===== config.mk =====
export PLATFORM = asap7
export DESIGN_NAME = btb_update_arbiter
export DESIGN_NICKNAME = d
export VERILOG_FILES = /design/src/rtl/btb_update_arbiter.sv
export SDC_FILE = /design/constraint.sdc
export NUM_CORES = 1
export LEC_CHECK = 0
export BUFFER_PORTS_ARGS = -buffer_cell BUFx3_ASAP7_75t_R
export CORE_MARGIN = 1
export CORE_UTILIZATION = 52
export CORNER = BC
export CTS_CLUSTER_SIZE = 14
export DETAILED_ROUTE_END_ITERATION = 10
export PLACE_DENSITY = 0.81
export SETUP_SLACK_MARGIN = 10.0
export SKIP_LAST_GASP = 1
export SLEW_MARGIN = 20
export SYNTH_ARGS = -nofsm -noshare
export SYNTH_HDL_FRONTEND = slang
export SYNTH_SLANG_ARGS = --single-unit

===== constraint.sdc =====
# times in ps, capacitances in fF
create_clock -name clk -period 190 [get_ports clk]
set_clock_uncertainty 5 [all_clocks]
set_input_delay 9.5 -clock clk [delete_from_list [all_inputs] [get_ports clk]]
set_output_delay 9.5 -clock clk [all_outputs]
set_load 0.5 [all_outputs]

===== src/rtl/btb_update_arbiter.sv =====
// Arbitrates the single BTB / direction-predictor port between fetch lookups and buffered CTI updates.
// Optional BTB_UPD_BYPASS_EN: an update arriving while the FIFO is empty and fetch is idle is written in the same cycle.
module btb_update_arbiter #(
  parameter int SIZE_PC      = 32,
  parameter int BRANCH_TYPE  = 2,
  parameter int QDEPTH       = 4,
  parameter int STARVE_LIMIT = 8
) (
  input  logic                   clk,
  input  logic                   reset,
  input  logic                   updateEn_i,
  input  logic [SIZE_PC-1:0]     updatePC_i,
  input  logic [SIZE_PC-1:0]     updateTargetAddr_i,
  input  logic [BRANCH_TYPE-1:0] updateCtrlType_i,
  input  logic                   updateDir_i,
  input  logic                   fetchReq_i,
  input  logic [SIZE_PC-1:0]     fetchPC_i,
  output logic                   fetchGrant_o,
  output logic                   btbRdEn_o,
  output logic [SIZE_PC-1:0]     btbRdPC_o,
  output logic                   btbWrEn_o,
  output logic                   bpWrEn_o,
  output logic [SIZE_PC-1:0]     wrPC_o,
  output logic [SIZE_PC-1:0]     wrTarget_o,
  output logic [BRANCH_TYPE-1:0] wrCtrlType_o,
  output logic                   wrDir_o,
  output logic                   updFull_o,
  output logic                   updDrop_o,
  output logic [$clog2(QDEPTH):0] updCount_o
);

  localparam int AW = $clog2(QDEPTH);
  localparam int SW = $clog2(STARVE_LIMIT + 1);
  localparam logic [BRANCH_TYPE-1:0] TYPE_COND = {BRANCH_TYPE{1'b1}};

  logic [SIZE_PC-1:0]     pc_mem   [QDEPTH];
  logic [SIZE_PC-1:0]     tgt_mem  [QDEPTH];
  logic [BRANCH_TYPE-1:0] type_mem [QDEPTH];
  logic                   dir_mem  [QDEPTH];

  logic [AW-1:0] wr_ptr_q, rd_ptr_q;
  logic [AW:0]   count_q, count_d;
  logic [SW-1:0] starve_q, starve_d;

  logic empty, full, force_upd, service, bypass, enq, deq, wr_act;
  logic [SIZE_PC-1:0]     src_pc, src_tgt;
  logic [BRANCH_TYPE-1:0] src_type;
  logic                   src_dir;

  assign empty     = (count_q == '0);
  assign full      = (count_q == (AW+1)'(QDEPTH));
  assign force_upd = ~empty & (full | (starve_q == SW'(STARVE_LIMIT)));
  assign service   = ~empty & (~fetchReq_i | force_upd);

`ifdef BTB_UPD_BYPASS_EN
  assign bypass = empty & updateEn_i & ~fetchReq_i;
`else
  assign bypass = 1'b0;
`endif

  assign deq = service;
  // A full FIFO always forces a dequeue, so the drop path only guards against future arbitration changes.
  assign enq = updateEn_i & ~bypass & (~full | deq);

  always_comb begin
    src_pc   = pc_mem[rd_ptr_q];
    src_tgt  = tgt_mem[rd_ptr_q];
    src_type = type_mem[rd_ptr_q];
    src_dir  = dir_mem[rd_ptr_q];
    if (bypass) begin
      src_pc   = updatePC_i;
      src_tgt  = updateTargetAddr_i;
      src_type = updateCtrlType_i;
      src_dir  = updateDir_i;
    end
  end

  // Outputs are held low while reset is asserted, regardless of fetch activity.
  assign wr_act = reset & (service | bypass);

  always_comb begin
    fetchGrant_o = reset & fetchReq_i & ~service;
    btbRdEn_o    = fetchGrant_o;
    btbRdPC_o    = fetchGrant_o ? fetchPC_i : '0;
    btbWrEn_o    = wr_act & ((src_type != TYPE_COND) | src_dir);
    bpWrEn_o     = wr_act & (src_type == TYPE_COND);
    wrPC_o       = wr_act ? src_pc : '0;
    wrTarget_o   = wr_act ? src_tgt : '0;
    wrCtrlType_o = wr_act ? src_type : '0;
    wrDir_o      = wr_act & src_dir;
    updDrop_o    = reset & updateEn_i & ~bypass & full & ~deq;
    updFull_o    = full;
    updCount_o   = count_q;
  end

  always_comb begin
    count_d = count_q;
    case ({enq, deq})
      2'b10:   count_d = count_q + (AW+1)'(1);
      2'b01:   count_d = count_q - (AW+1)'(1);
      default: count_d = count_q;
    endcase
  end

  always_comb begin
    starve_d = starve_q;
    if (empty || service)
      starve_d = '0;
    else if (starve_q != SW'(STARVE_LIMIT))
      starve_d = starve_q + SW'(1);
  end

  always_ff @(posedge clk or negedge reset) begin
    if (!reset) begin
      wr_ptr_q <= '0;
      rd_ptr_q <= '0;
      count_q  <= '0;
      starve_q <= '0;
    end else begin
      if (enq) wr_ptr_q <= wr_ptr_q + AW'(1);
      if (deq) rd_ptr_q <= rd_ptr_q + AW'(1);
      count_q  <= count_d;
      starve_q <= starve_d;
    end
  end

  always_ff @(posedge clk) begin
    if (enq) begin
      pc_mem[wr_ptr_q]   <= updatePC_i;
      tgt_mem[wr_ptr_q]  <= updateTargetAddr_i;
      type_mem[wr_ptr_q] <= updateCtrlType_i;
      dir_mem[wr_ptr_q]  <= updateDir_i;
    end
  end

endmodule


; Word level (Yosys, flattened, before mapping)
; Memories as Yosys holds them, arrays and structs flattened.
; Index checks and enable logic that the tools add are counted.
[word_totals]
register_bits = 11
ramBits = 268
inputBits = 103
n_memories = 4
[mem_list]
columns = memory, words, word_bits, rd, rd_clocked_by_memory_dff, write_ports, line
row1 = pc_mem, 4, 32, 1, 0, 1, 36  ; logic [SIZE_PC-1:0] pc_mem [QDEPTH];
row2 = tgt_mem, 4, 32, 1, 0, 1, 37  ; logic [SIZE_PC-1:0] tgt_mem [QDEPTH];
row3 = type_mem, 4, 2, 1, 0, 1, 38  ; logic [BRANCH_TYPE-1:0] type_mem [QDEPTH];
row4 = dir_mem, 4, 1, 1, 0, 1, 39  ; logic dir_mem [QDEPTH];
[classes]
n_addsub = 5
n_eq_ne = 7
muxes = 9
bitwise_logic = 20
reduce_logical = 4
[ops]
columns = operator, count
row1 = $mux 32, 3
row2 = $and 1x1->1, 12
row3 = $mux 4, 2
row4 = $pmux 3 s2, 1
row5 = $add 2x1->2 const B, 2
row6 = $add 4x1->4 const B, 1
row7 = $eq 2x2->1 const B, 2
row8 = $eq 4x4->1 const B, 1
row9 = $ne 4x4->1 const B, 1
row10 = $not 1->1, 4
row11 = $or 1x1->1, 4
row12 = $reduce_bool 2->1, 2
row13 = $add 3x1->3 const B, 1
row14 = $eq 3x3->1 const B, 1
row15 = $logic_not 3->1, 1
row16 = $sub 3x1->3 const B, 1
row17 = $eq 2x1->1 const B, 1
row18 = $mux 1, 2
row19 = $mux 2, 1
row20 = $ne 2x2->1 const B, 1
row21 = $logic_or 1x1->1, 1

; Longest topological paths before layout
; Gate-level depths: netlist of the first run.
[logic_depth]
word_depth = 9
depth_mapped = 8
mapped_depth_nobuf = 5

; Least setup slack after synthesis of the first run
; OpenSTA, ideal clock, no wires.
[synth_path]
path_type = register -> output
startpoint = reg count_q[1], in the netlist updCount_o[1]
endpoint = out wrTarget_o[21]
arrival_time_ps = 183.8
required_time_ps = 175.5
setup_slack_ps = -8.3
stages_incl_launch_ff = 9
path_cell_list = DFFASRHQNx1 > NAND2x1 > AND2x2 > NAND2x1 > OA211x2 > BUFx6f > BUFx12f > BUFx12f > OA21x2
[synth_between]
elab_chain_cells = 7
[synth_lines]
columns = element, line
row1 = start: declaration, 42  ; logic [AW:0] count_q, count_d;
row2 = start signal: assignment, 122  ; count_q <= count_d;
row3 = $eq 3x3->1 / $logic_not 3->1 (equally long branches), "51, 50"
row4 = $or 1x1->1 / $not 1->1 (equally long branches), "52, 53"
row5 = $and 1x1->1, 52  ; assign force_upd = ~empty & (full | (starve_q == SW'(STARVE_LIMIT)));
row6 = $or 1x1->1, 53  ; assign service = ~empty & (~fetchReq_i | force_upd);
row7 = $and 1x1->1 *, 53
row8 = $and 1x1->1 *, 79  ; assign wr_act = reset & (service | bypass);
row9 = $mux 32 *, 88  ; wrTarget_o = wr_act ? src_tgt : '0;
row10 = end: declaration, 24  ; output logic [SIZE_PC-1:0] wrTarget_o,
; Every way passes the cells marked *; elsewhere a longest branch is shown, timed or not.

; Final worst setup path of the first run
[layout_path]
startpoint = reg rd_ptr_q[0]
endpoint = out wrPC_o[22]
[layout_between]
elab_chain_cells = 2
[layout_lines]
columns = element, line
row1 = start: declaration, 41  ; logic [AW-1:0] wr_ptr_q, rd_ptr_q;
row2 = start signal: assignment, 121  ; if (deq) rd_ptr_q <= rd_ptr_q + AW'(1);
row3 = $mem_v2 4x32, -
row4 = $mux 32, 87  ; wrPC_o = wr_act ? src_pc : '0;
row5 = end: declaration, 23  ; output logic [SIZE_PC-1:0] wrPC_o,
; Every way passes these cells.

==> results.yml, run 1 <==
outcome:
  status: "finished with violations"
  violations: "negative setup slack"
setup_path:
  crit_chain: "BUFx3, BUFx10, NAND2x1, OA211x2, OA21x2, BUFx3"
  critPathMaxFanout: 47
  crit_arrival_ps: 279
  cp.required_ps: 176
  critPathKind: "flip-flop to primary output"
  r2r_cells: 6
  ff2ff_setup_slack_ps: 6
  worstSetupStartpointType: "flip-flop"
  slowest_stage: "DFFASRHQNx1"
  r2r_start: "starve_q[1]$_DFF_PN0_"
  slowest_delay_ps: 53
  worst_path_most_repeated_cell: "BUFx3"
  end_kind: "primary output"
  cp_top_family: "buffers and inverters"
  crit_buf_inv: 3
  r2r_end: "rd_ptr_q[1]$_DFFE_PN0P_"
floorplanning:
  rows: 69
  fp.dieH_um: 20.9
  io_pins: 211
  die_area_um2: 438
  core_um2: 352
  initial_core_util: 0.529
  fp.dieW_um: 20.9
timing:
  grt_setup_unrepaired: "true"
  tightestPinTransition_ps: 103
  fin_ws_ps: -104
  finalCritPeriodShare: 1.55
  fin_tns_setup_ps: -8398
  setup_viol: 105
  finalCriticalPeriod_ps: 294
  hold_violations: 0
  fmax_mhz: 3410
  slew_violations: 0
  maxSlewHeadroom: 0.679
  holdWs_ps: 2.97
placed_design:
  io_buffers: 209
  place.gp.congestion: 0.553
  hpwl_um: 2520
pwr:
  p_leak_uw: 0.162
  powerDensity_mw_per_mm2: 54600
  ir_drop_v: 0.0165
clock_network:
  ctsHtreeMaxLevel: 1
  cts_tree: "done"
  cts-root-buf: "BUFx4"
  clock_latency_ps: 75
  clk_pin_slew_ps: 14
  clockBufferDepth: 3
  numCtsBuffers: 31
  clkSinkCount: 279
finish:
  n_fill_cell: 1508
  area_delta_synth_final_pct: 34.3
  final_cell_mix: "BUFx2 (364), AO21x1 (274), DFFHQNx1 (268)"
  antenna_cells: 0
  final_nets: 2181
  final_common_cell: "BUFx2"
  drive_gt1_frac: 0.510
synth:
  yosysWarnings: 1
  syn_avg_cell_area_um2: 0.125
  async_flop_share: 0.0394
  syn_area_um2: 186
  synth-seq-cells: 279
  synth_comb_area_leader: "compound AO/OA/AOI/OAI gates"
  synth_fa_ha_area_frac: 0
  synth_xor_area_frac: 0.00689
  syn_inst: 1489
  synth_cell_types: 25
  synth_compound_area_frac: 0.252
  synthFlopType: "DFFHQNx1"
  ys_seq_area_frac: 0.442
  synth_simple_gate_area_share: 0.217
global_route:
  grt_overflow: 0
  grt_max_degree: 48
  grt_pass1_wl_um: 6890
  grt_usage: 0.118
  grt_pass1_vias: 14364
detailed_routing:
  firstDrtPassIters: 4
  wl_m3_um: 2280
  maxUsedRoutingLayer: "M5"
  vias: 15212
  post_drt_wl_per_cell_um: 2.00
  avgViaCountPerCell: 6.79
  ant_nets: 0
  first_iter_violations: 301
  routed-wl-m4_um: 445
  drc: 0
  routed_wl_um: 4470
  m2_length_um: 1570
hold_path:
  holdPathStages: 7
  hp-start: "updatePC_i[0]"
  hold_end: "pc_mem[1][0]$_DFFE_PP_"
  hp-class: "input port to flip-flop"
run:
  maxCapViolCount: 0
-- power breakdown --
part / internal (uW) / total [uW] / switching (uW)
Sequential: 4290 / 5110 / 820
Clock: 1210 / 2020 / 810
Combinational: 3710 / 6550 / 2840
Total: 9200 / 13700 / 4470
-- layout make-up --
type,instances,area (um2),area share
sequential,279,82.3,0.329
timing repair buffer,662,57.2,0.229
clock buffer,56,8.98,0.0359
tap,138,4.02,0.0161
inverter,142,6.28,0.0251
clock inverter,1,0.0729,0.000291
tie,12,0.525,0.00210
multi-input combinational,950,90.8,0.363
-- worst max-delay path by stage --
stage	cells after the start	from	end
floorplan	8	updCount_o[0]$_DFFE_PN0P_	wrTarget_o[21]
global placement	7	starve_q[1]$_DFF_PN0_	bpWrEn_o
detailed placement	7	starve_q[0]$_DFF_PN0_	bpWrEn_o
CTS	8	updCount_o[1]$_DFFE_PN0P_	wrDir_o
global route	6	rd_ptr_q[0]$_DFFE_PN0P_	wrPC_o[22]
finish	6	rd_ptr_q[0]$_DFFE_PN0P_	wrPC_o[22]
-- worst reg2reg max path, stage by stage, from the launching register on --
cell,delay [ps]
DFFASRHQNx1,45
NAND2x1,8
OR3x2,28
BUFx3,18
AO32x1,32
NOR2x1,12
XNOR2x2,22
-- cell families (layout without fill, tap and decap cells) --
group                  count (synthesis)  after routing
AND/OR/NAND/NOR                      461            462
AO/OA/AOI/OAI                        480            480
flip-flops                           279            279
XOR/XNOR                               8              8
buffers and inverters                259            861
other                                  2             12
-- per-layer routing --
metal,up-vias,track usage
M7,-,0
M6,0,0
M5,0,0.0267
M4,204,0.0222
M3,978,0.259
M2,8002,0.261
M1,6028,-
-- flip-flops by register name, summed over array words and instances, names as in the netlist --
| signal | count |
|---|---|
| rd_ptr_q | 2 |
| updCount_o | 3 |
| tgt_mem | 128 |
| dir_mem | 4 |
| wr_ptr_q | 2 |
| pc_mem | 128 |
| type_mem | 8 |
| starve_q | 4 |
-- timing repair --
| action | 4_1_cts | 5_1_grt |
|---|---|---|
| hold buffers | 357 | 0 |
| gates cloned | 5 | 7 |
| resized for setup | 31 | 51 |
| endpoints found under the setup margin | 108 | 184 |
| setup buffers | 7 | 20 |
| endpoints found under the hold margin | 289 | 0 |
| pin swaps | 4 | 24 |
-- synthesized netlist by cell type (all sizes together) (3+ instances only) --
library cell | instances | share of area
INV | 142 | 0.033
BUF | 117 | 0.049
DFFHQN | 268 | 0.42
AND2 | 105 | 0.049
OA211 | 134 | 0.084
DFFASRHQN | 11 | 0.022
OA21 | 67 | 0.037
NAND2 | 135 | 0.063
AND3 | 11 | 0.0052
AO21 | 276 | 0.13
NOR2 | 205 | 0.096
OR3 | 3 | 0.0015
XNOR2 | 5 | 0.0043
XOR2 | 3 | 0.0026
-- per-stage QoR --
step | setup slack [ps] | total power, uW | utilization | instances | area, um2
global route | -105 | 14100 | 0.711 | 2240 | 250
finish | -104 | 13700 | 0.711 | 2240 | 250
global placement | -4.62 | 10800 | 0.590 | 1791 | 208
floorplan | -6.04 | 9890 | - | 1499 | 187
detailed placement | -6.74 | 10900 | 0.590 | 1791 | 208
CTS | -82.9 | 13200 | 0.696 | 2216 | 245
No activity file was read; power rests on OpenSTA's default activity.
==> run 2: changes to the inputs <==
--- a/config.mk
+++ b/config.mk
@@ -6,12 +6,11 @@
 export NUM_CORES = 1
 export LEC_CHECK = 0
 export BUFFER_PORTS_ARGS = -buffer_cell BUFx3_ASAP7_75t_R
-export CORE_MARGIN = 1
-export CORE_UTILIZATION = 52
+export CORE_UTILIZATION = 60
 export CORNER = BC
 export CTS_CLUSTER_SIZE = 14
 export DETAILED_ROUTE_END_ITERATION = 10
-export PLACE_DENSITY = 0.81
+export PLACE_DENSITY = 0.87
 export SETUP_SLACK_MARGIN = 10.0
 export SKIP_LAST_GASP = 1
 export SLEW_MARGIN = 20
==> constraint.sdc (replaced) <==
# times in ps, capacitances in fF
create_clock -name clk -period 350 [get_ports clk]
set_clock_uncertainty 5 [all_clocks]
set_input_delay 17.5 -clock clk [delete_from_list [all_inputs] [get_ports clk]]
set_output_delay 17.5 -clock clk [all_outputs]
set_load 0.5 [all_outputs]
==> results.yml, run 2 (synthesis gave the netlist of run 1 again) <==
outcome:
  status: "complete, no violations"
detailed_routing:
  avgViaCountPerCell: 6.91
  firstDrtPassIters: 4
  vias: 14798
  routed_wl_um: 4120
  ant_nets: 0
  drc: 0
  post_drt_wl_per_cell_um: 1.92
  first_iter_violations: 371
clock_network:
  clkSinkCount: 279
  cts_tree: "done"
  ctsHoldBuffers: 347
  ctsResizeCount: 0
  numCtsBuffers: 34
  clockBufferDepth: 3
  cts_setup_buffers: 0
  clock_latency_ps: 67
  ctsHtreeMaxLevel: 2
  clk_pin_slew_ps: 12
  cts-root-buf: "BUFx4"
timing:
  maxSlewHeadroom: 0.400
  finalCriticalPeriod_ps: 334
  finalCritPeriodShare: 0.955
  slew_violations: 0
  setup_viol: 0
  hold_violations: 0
  fin_tns_setup_ps: 0
  fmax_mhz: 2990
  tightestPinTransition_ps: 192
  grt_setup_unrepaired: "false"
  holdWs_ps: 4.69
setup_path:
  worstSetupStartpointType: "flip-flop"
  slowest_delay_ps: 42
  crit_chain: "BUFx6f, BUFx6f, NAND2x1, OA211x2, OA21x2, BUFx3"
  ff2ff_setup_slack_ps: 102
  crit_arrival_ps: 312
  r2r_start: "wr_ptr_q[1]$_DFFE_PN0P_"
  critPathMaxFanout: 90
  slowest_stage: "DFFASRHQNx1"
  r2r_end: "tgt_mem[2][30]$_DFFE_PP_"
  worst_path_most_repeated_cell: "BUFx6f"
  critPathKind: "flip-flop to primary output"
  crit_cells: 6
  r2r_cells: 6
  end_kind: "primary output"
  cp_top_family: "buffers and inverters"
  crit_buf_inv: 3
  cp.required_ps: 328
pwr:
  clockPowerShare: 0.131
  p_sw_frac: 0.329
  powerDensity_mw_per_mm2: 29800
  power_switching_uw: 2310
  power_frac_comb: 0.475
  p_leak_uw: 0.147
  ir_drop_v: 0.00690
  seq_power_share: 0.393
  p_int_uw: 4710
finish:
  final_nets: 2100
  antenna_cells: 0
  area_delta_synth_final_pct: 26.3
  final_cell_mix: "BUFx2 (358), AO21x1 (276), DFFHQNx1 (268)"
  reg.largest.list: "pc_mem (128), tgt_mem (128), type_mem (8)"
  drive_gt1_frac: 0.472
  design_area_um2: 235
  final_common_cell: "BUFx2"
floorplanning:
  io_pins: 211
  fp.dieW_um: 19.6
  die_area_um2: 385
  core_um2: 303
  fp.dieH_um: 19.6
  rows: 64
  initial_core_util: 0.614
run:
  maxCapViolCount: 0
global_route:
  grt_pass1_wl_um: 6730
  grt_overflow: 0
  grt_max_degree: 91
  grt_pass1_vias: 14343
  grt_usage: 0.130
placed_design:
  hpwl_um: 2320
  place.gp.congestion: 0.551
  placed_cell_area_um2: 203
  io_buffers: 209
hold_path:
  hp-class: "input port to flip-flop"
  hp-start: "updateEn_i"
  hold_end: "updCount_o[2]$_DFFE_PN0P_"
  holdPathStages: 5
## run 2: changes by cell type in the layout (fill, tap and decap cells not counted), sizes merged
cell	previous run	this run
AND3	12	11
BUF	718	630
## run 2: power groups by stage
stage | Sequential (uW) | Combinational [uW] | Clock (uW)
6_report | 2760 | 3340 | 922
5_1_grt | 2790 | 3470 | 960
4_1_cts | 2750 | 3280 | 922
3_5_place_dp | 2790 | 3010 | 0
3_3_place_gp | 2780 | 2980 | 0
2_1_floorplan | 2760 | 2610 | 0
## run 2: tightest hold or removal path, delay by kind of cell
family | cells | cell delay (ps)
buf+inv | 2 | 26
simple gates | 2 | 32
compound gates | 1 | 13
## run 2: layout make-up
class,instances,area (um2)
Fill cell,1279,68.0
Inverter,142,6.21
Clock buffer,51,7.26
Tie cell,12,0.525
Multi-Input combinational cell,949,89.0
Clock inverter,1,0.0729
Tap cell,128,3.73
Timing Repair Buffer,579,46.2
Sequential cell,279,82.3
## run 2: through the flow
step	power (uW)	setup WS (ps)	utilization	std cells
global route	7220	19.5	0.776	2141
detailed placement	5800	110	0.668	1742
floorplan	5360	144	-	1499
CTS	6950	35.2	0.776	2141
finish	7020	15.8	0.776	2141
global placement	5760	113	0.668	1742
## run 2: metal layers
metal	up-vias	track usage	routed length, um
M7	-	0	0
M6	0	0	0
M5	0	0.0323	165
M4	195	0.0273	404
M3	976	0.288	2150
M2	7771	0.277	1400
M1	5856	-	-
## run 2: how the worst max path moves through the flow
stage | slack, ps | endpoint | start
4_1_cts | 35 | wrCtrlType_o[1] | updCount_o[1]$_DFFE_PN0P_
2_1_floorplan | 144 | wrTarget_o[21] | updCount_o[1]$_DFFE_PN0P_
6_report | 16 | wrPC_o[5] | rd_ptr_q[0]$_DFFE_PN0P_
5_1_grt | 20 | wrCtrlType_o[0] | updCount_o[0]$_DFFE_PN0P_
3_5_place_dp | 110 | wrCtrlType_o[1] | updCount_o[1]$_DFFE_PN0P_
3_3_place_gp | 113 | btbWrEn_o | rd_ptr_q[1]$_DFFE_PN0P_
